File: config.mk
export PLATFORM = ihp-sg13g2
export DESIGN_NAME = multiplier_booths
export DESIGN_NICKNAME = d
export VERILOG_FILES = /design/src/rtl/multiplier_booths.sv
export SDC_FILE = /design/constraint.sdc
export NUM_CORES = 1
export LEC_CHECK = 0
export BUFFER_PORTS_ARGS = -buffer_cell sg13g2_buf_2
export CORE_ASPECT_RATIO = 0.8
export CORE_MARGIN = 24
export CORE_UTILIZATION = 34
export CTS_CLUSTER_SIZE = 5
export DETAILED_ROUTE_END_ITERATION = 6
export PLACE_DENSITY = 0.5
export SLEW_MARGIN = 20
export SYNTH_ARGS = -nofsm -noshare
export SYNTH_HDL_FRONTEND = slang
export SYNTH_SLANG_ARGS = --single-unit
File: constraint.sdc
create_clock -name clock -period 1.92 [get_ports clock]
set_input_delay 0.096 -clock clock [delete_from_list [all_inputs] [get_ports clock]]
set_output_delay 0.096 -clock clock [all_outputs]
set_load 0.01 [all_outputs]
File: src/rtl/multiplier_booths.sv
// Sequential signed multiplier, radix-2 Booth recoding, one add/sub-and-shift step per clock.
// The accumulator carries one guard bit so negating the most-negative multiplicand cannot overflow.
module multiplier_booths #(
  parameter int unsigned WIDTH = 4
) (
  input  logic                 clock,
  input  logic                 clear,
  input  logic                 load,
  input  logic [WIDTH-1:0]     multiplicand,
  input  logic [WIDTH-1:0]     multiplier,
  output logic [2*WIDTH-1:0]   product,
  output logic                 done
);

  localparam int unsigned CntW = $clog2(WIDTH + 1);

  typedef enum logic [1:0] {StIdle, StRun, StDone} state_e;

  state_e            state_q;
  logic [WIDTH:0]    m_q;
  logic [WIDTH:0]    a_q;
  logic [WIDTH-1:0]  q_q;
  logic              q1_q;
  logic [CntW-1:0]   count_q;

  logic [WIDTH:0]    sum;
  logic [WIDTH:0]    a_shift;
  logic [WIDTH-1:0]  q_shift;

  // Booth step: recode {Q[0], q_1}, then arithmetic shift of {A, Q, q_1}.
  always_comb begin
    case ({q_q[0], q1_q})
      2'b01:   sum = a_q + m_q;
      2'b10:   sum = a_q - m_q;
      default: sum = a_q;
    endcase
    a_shift = {sum[WIDTH], sum[WIDTH:1]};
    q_shift = {sum[0], q_q[WIDTH-1:1]};
  end

  always_ff @(posedge clock) begin
    if (clear) begin
      state_q <= StIdle;
      m_q     <= '0;
      a_q     <= '0;
      q_q     <= '0;
      q1_q    <= 1'b0;
      count_q <= '0;
      product <= '0;
      done    <= 1'b0;
    end else if (load) begin
      state_q <= StRun;
      m_q     <= {multiplicand[WIDTH-1], multiplicand};
      a_q     <= '0;
      q_q     <= multiplier;
      q1_q    <= 1'b0;
      count_q <= CntW'(WIDTH);
      done    <= 1'b0;
    end else begin
      case (state_q)
        StRun: begin
          a_q     <= a_shift;
          q_q     <= q_shift;
          q1_q    <= q_q[0];
          count_q <= count_q - CntW'(1);
          if (count_q == CntW'(1)) begin
            product <= {a_shift[WIDTH-1:0], q_shift};
            done    <= 1'b1;
            state_q <= StDone;
          end
        end
        default: ;
      endcase
    end
  end

endmodule

==> run summary, run 1 <==
syn avg cell area: 14.3 um2
Max Freq: 644 MHz
FF-to-FF path depth: 8
max-slew violation count: 0
Inst Count DP: 243
Initial DRC Count: 73
Peak VDD IR: 3.32 mV
CP startpoint kind: register
Switching Fraction: 18.6%
hold depth: 3
worst-skew pair later-pin latency: 200 ps
Avg WL per Cell: 20.5 um
tap cells: 0
WL final: 5140 um
die area: 19700 um2
Pleak: 310 nW
Net Switching: 0.205 mW
DRT Pass-1 Iters: 4
worst r2r src: q_q[0]$_SDFFE_PP0P_
Cell Area, Synth: 2880 um2
outcome: complete, no violations
Num CTS Buffers: 5
Data arrival, critical path: 1640 ps
YS warnings: 1
Final Hold Vio Count: 0
core area: 8150 um2
setup tns final: 0 ps
# rows: 21
dpl hpwl: 4130 um
part of the Yosys area used for sequential elements: 44.2%
Internal Power: 0.897 mW
max-fanout violation count: 0
RSZ-0062 raised after global routing: no
top post-synthesis cells by area: dfrbpq_1 44%, nand2_1 8.3%, a21oi_1 7.2%
Worst setup EP type: register
I/O pin cnt: 20
Die Wd: 151 um
CTS tree: done
share of cells above drive strength 1: 11.6%
DR vias/cell: 5.46
Post-CTS Setup Bufs: 0
max cap viols: 0
Mapped Cells: 201
vias in the first global route: 1370
post-route insts no fill: 250
Hold/Removal Path Class: in -> reg
unique cell type count in the Yosys netlist: 31
# nets final: 261
# hold bufs at CTS: 0
sequential power share: 69.1%
clock skew: 6.58 ps
DRC viols: 0
Final Util: 40.4%
clock sinks: 26
worst hold slack: 64.9 ps
CTS Buffer Depth: 2
final setup violation count: 0
global route overflow: 0
initial antenna violation count: 0
hold wc startpoint: multiplicand[0]
All-Layer GR Usage: 3.70%
initial cell density of the core: 35.3%
DR vias: 1364
Synth-to-Final Area Change: 14.3%
I/O Buffers: 19
crit path max fanout: 8
CTS resizes: 0
pin count of the biggest net entering global routing: 9
RePlAce Congestion: 0.456
#FFs+latches synth: 26
n_diodes: 0
combinational share of power: 11.0%
Yosys top cell area share: 44.2%
critical path required time: 2000 ps
Slew Limit Headroom: 86.5%
PD cells: 335 nW/um2
first-pass GRT wire length: 8190 um
worst r2r dst: a_q[2]$_SDFFE_PP0P_
crit path kind: reg -> reg
H-tree depth: 2
Clock power frac: 19.9%
largest area contributor in the netlist: dfrbpq_1
Die Y: 130 um
Setup WS pre-CTS: 387 ps
Final WS setup: 367 ps
CTS root buf: buf_4
worst hold path endpoint: m_q[0]$_SDFFE_PP0P_
R2R Setup Slk: 370 ps
Worst-Margin Slew: 339 ps
Final Critical Period: 1550 ps
fin crit share: 80.9%
DRT antenna net count: 0
Reg clk slew, reported paths: 50 ps
[cells by family after synthesis]
group	Yosys count	synth area share (%)
AOI/OAI and AO/OA	44	14.9
xor gates and xnor gates	8	4.03
buffers and inverters	25	5.67
DFF	26	44.2
muxes	4	2.52
other	1	0.252
and+or+nand+nor	93	28.5
[metrics by stage]
| stage | total power [mW] | cell area, um2 |
|---|---|---|
| 3_5_place_dp | 0.893 | 3210 |
| 3_3_place_gp | 0.894 | 3210 |
| 6_report | 1.10 | 3290 |
| 4_1_cts | 1.11 | 3290 |
| 5_1_grt | 1.15 | 3290 |
| 2_1_floorplan | 0.866 | 3060 |
[critical path: stages, from the launching register on]
cell and delay [ps]:
dfrbpq_1 210, nor2b_2 140, buf_1 140, nor2_1 60, a22oi_1 240, a221oi_1 170
nor4_2 230, and4_1 200, nor3_1 40
[state kept, by name, indices dropped and copies added (netlist names)]
name / cells
count_q: 3
product: 8
q1_q: 1
state_q: 2
a_q: 4
m_q: 4
q_q: 4
[cell usage after synthesis (all sizes together)]
| library cell | number |
|---|---|
| or2 | 1 |
| a21oi | 23 |
| inv | 16 |
| xor2 | 2 |
| nand2 | 33 |
| nand3b | 2 |
| nor4 | 3 |
| nor3 | 6 |
| or3 | 1 |
| mux2 | 4 |
| and4 | 3 |
| nand2b | 7 |
| xnor2 | 6 |
| and2 | 1 |
| tiehi | 1 |
| a22oi | 5 |
| and3 | 1 |
| nand4 | 3 |
| buf | 9 |
| a21o | 1 |
| o21ai | 12 |
| nand3 | 10 |
| nor2 | 19 |
| a221oi | 3 |
| nor2b | 3 |
| dfrbpq | 26 |
[cell usage in the layout (no fill, tap or decap), drive strengths merged, types with 2 or more instances in the layout]
master / synthesis / layout
nand2b: 7 / 7
xor2: 2 / 2
and4: 3 / 3
nand3b: 2 / 2
nand4: 3 / 3
dfrbpq: 26 / 26
mux2: 4 / 4
tiehi: 1 / 26
buf: 9 / 31
nor4: 3 / 3
nor3: 6 / 6
inv: 16 / 18
nand3: 10 / 10
a221oi: 3 / 3
nand2: 33 / 33
a22oi: 5 / 5
o21ai: 12 / 12
nor2: 19 / 19
a21oi: 23 / 23
xnor2: 6 / 6
nor2b: 3 / 3
[final cells by class]
class | instances | area (um2)
tie | 26 | 189
fill | 539 | 4860
clock inverter | 2 | 10.9
timing repair buffer | 26 | 223
clock buffer | 5 | 72.6
multi-input combinational | 149 | 1440
sequential | 26 | 1270
inverter | 16 | 87.1
[power groups by stage]
| stage | Sequential [mW] | Clock [mW] | Combinational [mW] |
|---|---|---|---|
| 3_5_place_dp | 0.772 | 0 | 0.121 |
| 3_3_place_gp | 0.772 | 0 | 0.122 |
| 6_report | 0.761 | 0.220 | 0.121 |
| 4_1_cts | 0.761 | 0.231 | 0.122 |
| 2_1_floorplan | 0.768 | 0 | 0.0977 |
| 5_1_grt | 0.763 | 0.245 | 0.140 |
[worst max path at each step]
stage	from	to	slack (ps)	cells after the start
after floorplan	q_q[0]$_SDFFE_PP0P_	a_q[2]$_SDFFE_PP0P_	670	8
after global placement	q_q[0]$_SDFFE_PP0P_	a_q[2]$_SDFFE_PP0P_	420	8
after detailed placement	q_q[0]$_SDFFE_PP0P_	a_q[2]$_SDFFE_PP0P_	390	8
after CTS	q_q[0]$_SDFFE_PP0P_	a_q[2]$_SDFFE_PP0P_	360	8
after global routing	q_q[0]$_SDFFE_PP0P_	a_q[2]$_SDFFE_PP0P_	180	8
final	q_q[0]$_SDFFE_PP0P_	a_q[2]$_SDFFE_PP0P_	370	8
[per-layer routing]
layer | routed length, um | global-route usage (%)
Metal2 | 2400 | 7.87
Metal4 | 73 | 0
Metal5 | 0 | 0
Metal3 | 2660 | 6.97
No activity file was read; power rests on OpenSTA's default activity.
==> run 2, diff against run 1 <==
==> constraint.sdc (replaced) <==
create_clock -name clock -period 1.57 [get_ports clock]
set_input_delay 0.0785 -clock clock [delete_from_list [all_inputs] [get_ports clock]]
set_output_delay 0.0785 -clock clock [all_outputs]
set_load 0.01 [all_outputs]
==> run summary, run 2 (synthesized netlist as in run 1, its figures left out) <==
RSZ-0062 raised after global routing: yes
Initial DRC Count: 47 (-36%)
Slew Limit Headroom: 87.0% (+0.56 points)
share of cells above drive strength 1: 13.2% (+1.6 points)
Worst setup EP type: register
I/O pin cnt: 20 (unchanged)
Final WS setup: 102 ps (-265 ps)
dpl hpwl: 4200 um (+1.7%)
vias in the first global route: 1400 (+2.2%)
DRC viols: 0 (unchanged)
initial antenna violation count: 0 (unchanged)
max cap viols: 0 (unchanged)
critical path required time: 1650 ps (-350 ps)
Synth-to-Final Area Change: 16.5%
initial cell density of the core: 35.3% (unchanged)
final setup violation count: 0 (unchanged)
most frequent cells in the layout: 33 x nand2_1, 26 x tiehi, 25 x dfrbpq_1
Die Y: 130 um (unchanged)
Pleak: 310 nW (about the same)
RePlAce Congestion: 0.452 (-0.81%)
setup tns final: 0 ps (unchanged)
Worst-Margin Slew: 325 ps (-13.9 ps)
DRT Pass-1 Iters: 4 (unchanged)
worst r2r src: q_q[0]$_SDFFE_PP0P_
pin count of the biggest net entering global routing: 9 (unchanged)
Hold/Removal Path Class: in -> reg
post-route insts no fill: 257 (+2.8%)
CTS tree: done
I/O Buffers: 19 (unchanged)
Peak VDD IR: 6.48 mV (+95%)
max-fanout violation count: 0 (unchanged)
outcome: complete, no violations
Avg WL per Cell: 20.5 um (about the same)
Final Hold Vio Count: 0 (unchanged)
Setup WS pre-CTS: 95.3 ps (-292 ps)
# nets final: 268 (+2.7%)
Largest Register: product
core area: 8150 um2 (unchanged)
fillers: 519 (-3.7%)
WL final: 5280 um (+2.8%)
DR vias/cell: 5.43 (-0.44%)
crit path kind: reg -> reg
Final Critical Period: 1470 ps (-85.0 ps)
clock sinks: 26 (unchanged)
H-tree depth: 2 (unchanged)
worst hold path endpoint: q_q[3]$_SDFFE_PP0P_
FF-to-FF path depth: 10 (+2)
clock skew: 4.75 ps (-1.82 ps)
Reg clk slew, reported paths: 50 ps (about the same)
n_diodes: 0 (unchanged)
CTS root buf: buf_4
All-Layer GR Usage: 3.71% (+0.010 points)
crit path max fanout: 5 (-3)
Tot Pwr: 1.36 mW (+23%)
hold depth: 2 (-1)
# hold bufs at CTS: 0 (unchanged)
fin crit share: 93.5% (+13 points)
CP startpoint kind: register
commonest non-fill, non-tap cell in the layout: nand2_1
worst r2r dst: a_q[2]$_SDFFE_PP0P_
DR vias: 1396 (+2.3%)
Inst Count DP: 246 (+1.2%)
hold wc startpoint: clear
DRT antenna net count: 0 (unchanged)
Data arrival, critical path: 1550 ps (-90 ps)
area post-placement: 3230 um2 (+0.73%)
worst-skew pair later-pin latency: 200 ps (about the same)
# rows: 21 (unchanged)
tap cells: 0 (unchanged)
CTS Buffer Depth: 2 (unchanged)
Design Area, Final: 3360 um2 (+1.9%)
PD cells: 405 nW/um2 (+21%)
first-pass GRT wire length: 8240 um (+0.71%)
max-slew violation count: 0 (unchanged)
Largest register FFs: 8 (unchanged)
Num CTS Buffers: 5 (unchanged)
die area: 19700 um2 (unchanged)
Die Wd: 151 um (unchanged)
global route overflow: 0 (unchanged)
R2R Setup Slk: 100 ps (-270 ps)
Max Freq: 681 MHz (+5.8%)
==> run 2: changes by cell type in the layout (fill, tap and decap cells not counted), sizes merged <==
cell | previous run | this run
buf | 31 | 38
==> run 2: how the worst max path moves through the flow <==
stage / start / to / slack [ps]
after floorplan: q_q[0]$_SDFFE_PP0P_ / a_q[2]$_SDFFE_PP0P_ / 320
after global placement: q_q[0]$_SDFFE_PP0P_ / a_q[2]$_SDFFE_PP0P_ / 110
after detailed placement: q_q[0]$_SDFFE_PP0P_ / a_q[2]$_SDFFE_PP0P_ / 100
after CTS: q_q[0]$_SDFFE_PP0P_ / a_q[2]$_SDFFE_PP0P_ / 80
after global routing: q1_q$_SDFFE_PP0P_ / product[7]$_SDFFE_PP0P_ / -20
final: q_q[0]$_SDFFE_PP0P_ / a_q[2]$_SDFFE_PP0P_ / 100
==> run 2: per-stage QoR <==
stage	util (%)	hold slack [ps]
after floorplan	-	184
after CTS	40.7	29.5
final	41.2	39.0
after global placement	39.7	246
after detailed placement	39.7	246
after global routing	41.2	34.3
==> run 2: power by group <==
part / switching (mW) / internal (mW) / total (mW)
Combinational: 0.0945 / 0.0654 / 0.160
Clock: 0.148 / 0.122 / 0.270
Sequential: 0.0143 / 0.917 / 0.931
==> run 2: critical path, stage by stage, from the launching register on <==
cell and delay [ps]:
dfrbpq_2 200, nor2b_2 100, buf_2 100, a21oi_1 130, xnor2_1 230, buf_1 120, a221oi_1 50, nor4_2 110
buf_2 130, and4_1 160, nor3_1 40
==> run 2: repair_timing <==
item / CTS / global route
resized for setup: 0 / 3
setup buffers: 0 / 4
setup endpoints to repair: 0 / 4
==> run 2: cell type report <==
type,count,area [um2],share of cell area (%)
flip-flops and latches,26,1280,38.0
tie cells,26,189,5.62
clock inverters,2,10.9,0.324
inverters,16,87.1,2.59
repair buffers,33,279,8.32
clock buffers,5,72.6,2.16
multi-input cells,149,1440,43.0
==> run 2: routing by layer <==
metal	share of wire, %	global-route usage (%)	wire [um]
Metal2	48	7.87	2550
Metal3	51	7.00	2680
Metal4	0.95	0	50
Metal5	0	0	0
==> run 3, diff against run 2 <==
--- a/config.mk
+++ b/config.mk
@@ -11,7 +11,7 @@
 export CORE_UTILIZATION = 34
 export CTS_CLUSTER_SIZE = 5
 export DETAILED_ROUTE_END_ITERATION = 6
-export PLACE_DENSITY = 0.5
+export PLACE_DENSITY = 0.51
 export SLEW_MARGIN = 20
 export SYNTH_ARGS = -nofsm -noshare
 export SYNTH_HDL_FRONTEND = slang
==> run summary, run 3 (synthesized netlist as in run 1, its figures left out) <==
core area: 8150 um2 (unchanged)
tap cells: 0 (unchanged)
Die Y: 130 um (unchanged)
WL final: 5200 um (-1.4%)
commonest non-fill, non-tap cell in the layout: nand2_1
Hold/Removal Path Class: in -> reg
Largest Register: product
Design Area, Final: 3380 um2 (+0.81%)
dpl hpwl: 4150 um (-1.0%)
fin crit share: 91.1% (-2.4 points)
footprint of the multi-input gates: 1440 um2 (-0.25%)
max-fanout violation count: 0 (unchanged)
Worst setup EP type: register
Avg WL per Cell: 19.9 um (-3.0%)
Num CTS Buffers: 5 (unchanged)
area post-placement: 3250 um2 (+0.39%)
slowest CP cell: nor4_2
Peak VDD IR: 9.27 mV (+43%)
Final Hold Vio Count: 0 (unchanged)
Slew Limit Headroom: 87.3% (+0.24 points)
All-Layer GR Usage: 3.65% (-0.056 points)
Worst-Margin Slew: 319 ps (-5.94 ps)
Pleak: 307 nW (-0.90%)
CP Cell Sequence: nor2b_2 -> buf_1 -> a21oi_1 -> xnor2_1 -> a221oi_1 -> nor4_2 -> and4_1 -> nor3_1
clock sinks: 26 (unchanged)
fillers: 527 (+1.5%)
worst hold slack: 51.1 ps (+12.1 ps)
FF+latch area: 1280 um2 (unchanged)
H-tree depth: 2 (unchanged)
DRT antenna net count: 0 (unchanged)
post-route insts no fill: 261 (+1.6%)
outcome: complete, no violations
CTS root buf: buf_4
setup tns final: 0 ps (unchanged)
Initial DRC Count: 62 (+32%)
Die Wd: 151 um (unchanged)
initial antenna violation count: 0 (unchanged)
share of cells above drive strength 1: 12.3% (-0.97 points)
slowest cell delay on critical path: 240 ps (about the same)
clock skew: 4.89 ps (+0.135 ps)
critical path required time: 1650 ps (about the same)
die area: 19700 um2 (unchanged)
max cap viols: 0 (unchanged)
I/O pin cnt: 20 (unchanged)
DRC viols: 0 (unchanged)
CTS tree: done
Data arrival, critical path: 1510 ps (-40 ps)
DRT Pass-1 Iters: 4 (unchanged)
n_diodes: 0 (unchanged)
crit path max fanout: 5 (unchanged)
most frequent cells in the layout: 33 x nand2_1, 26 x tiehi, 25 x dfrbpq_1
max-slew violation count: 0 (unchanged)
# nets final: 272 (+1.5%)
Largest register FFs: 8 (unchanged)
Max Freq: 699 MHz (+2.6%)
crit path kind: reg -> reg
PD cells: 400 nW/um2 (-1.4%)
global route overflow: 0 (unchanged)
worst path bufs/invs: 1 (-2)
Synth-to-Final Area Change: 17.4%
first-pass GRT wire length: 8240 um (about the same)
DR vias/cell: 5.44 (+0.16%)
Inst Count DP: 248 (+0.81%)
vias in the first global route: 1434 (+2.4%)
# rows: 21 (unchanged)
I/O Buffers: 19 (unchanged)
Crit path max-delay family: simple AND/OR/NAND/NOR gates
DR vias: 1420 (+1.7%)
Final Critical Period: 1430 ps (-37.6 ps)
CP startpoint kind: register
pin count of the biggest net entering global routing: 9 (unchanged)
Reg clk slew, reported paths: 50 ps (about the same)
initial cell density of the core: 35.3% (unchanged)
Tot Pwr: 1.35 mW (-0.57%)
final setup violation count: 0 (unchanged)
worst-skew pair later-pin latency: 190 ps (about the same)
RePlAce Congestion: 0.454 (+0.38%)
RSZ-0062 raised after global routing: no
CTS Buffer Depth: 2 (unchanged)
[run 3: cell count changes in the layout (fill, tap and decap cells not counted), sizes merged]
cell,delta
buf,+4
[run 3: final timing paths]
kind / from / endpoint / cells past startpoint / slack, ps
min: multiplicand[0] / m_q[0]$_SDFFE_PP0P_ / 3 / 50
min reg2reg: product[5]$_SDFFE_PP0P_ / product[5]$_SDFFE_PP0P_ / 2 / 300
max reg2reg: q_q[0]$_SDFFE_PP0P_ / a_q[2]$_SDFFE_PP0P_ / 8 / 140
max: q_q[0]$_SDFFE_PP0P_ / a_q[2]$_SDFFE_PP0P_ / 8 / 140
[run 3: cell type report]
cell class              count  share of cell area, %
flip-flops and latches     26                   37.7
clock inverters             2                  0.322
inverters                  16                   2.57
multi-input cells         149                   42.5
repair buffers             37                   9.17
tie cells                  26                   5.58
clock buffers               5                   2.14
[run 3: per-stage QoR]
step / setup slack [ps] / utilization (%)
after floorplan: 323 / -
after global placement: 141 / 39.8
after detailed placement: 135 / 39.8
after CTS: 116 / 40.8
after global routing: 8.10 / 41.5
final: 140 / 41.5
[run 3: tightest hold or removal path, cell delays in order]
cell and delay (ps):
buf_2 60, nand2_1 30, a21oi_1 50
[run 3: timing repair]
action | in CTS | in global routing
setup buffers | 0 | 6
resized for setup | 0 | 2
hold buffers | 0 | 0
endpoints found under the setup margin | 0 | 3
[run 3: where the power goes]
group          total (mW)  switching (mW)  internal [mW]
combinational       0.157          0.0930         0.0639
sequential          0.931          0.0136          0.917
clock               0.266           0.144          0.122
[run 3: layer usage]
layer,routed length [um],global-route usage [%]
Metal4,63,0
Metal3,2640,6.77
Metal2,2500,7.92
Metal5,0,0
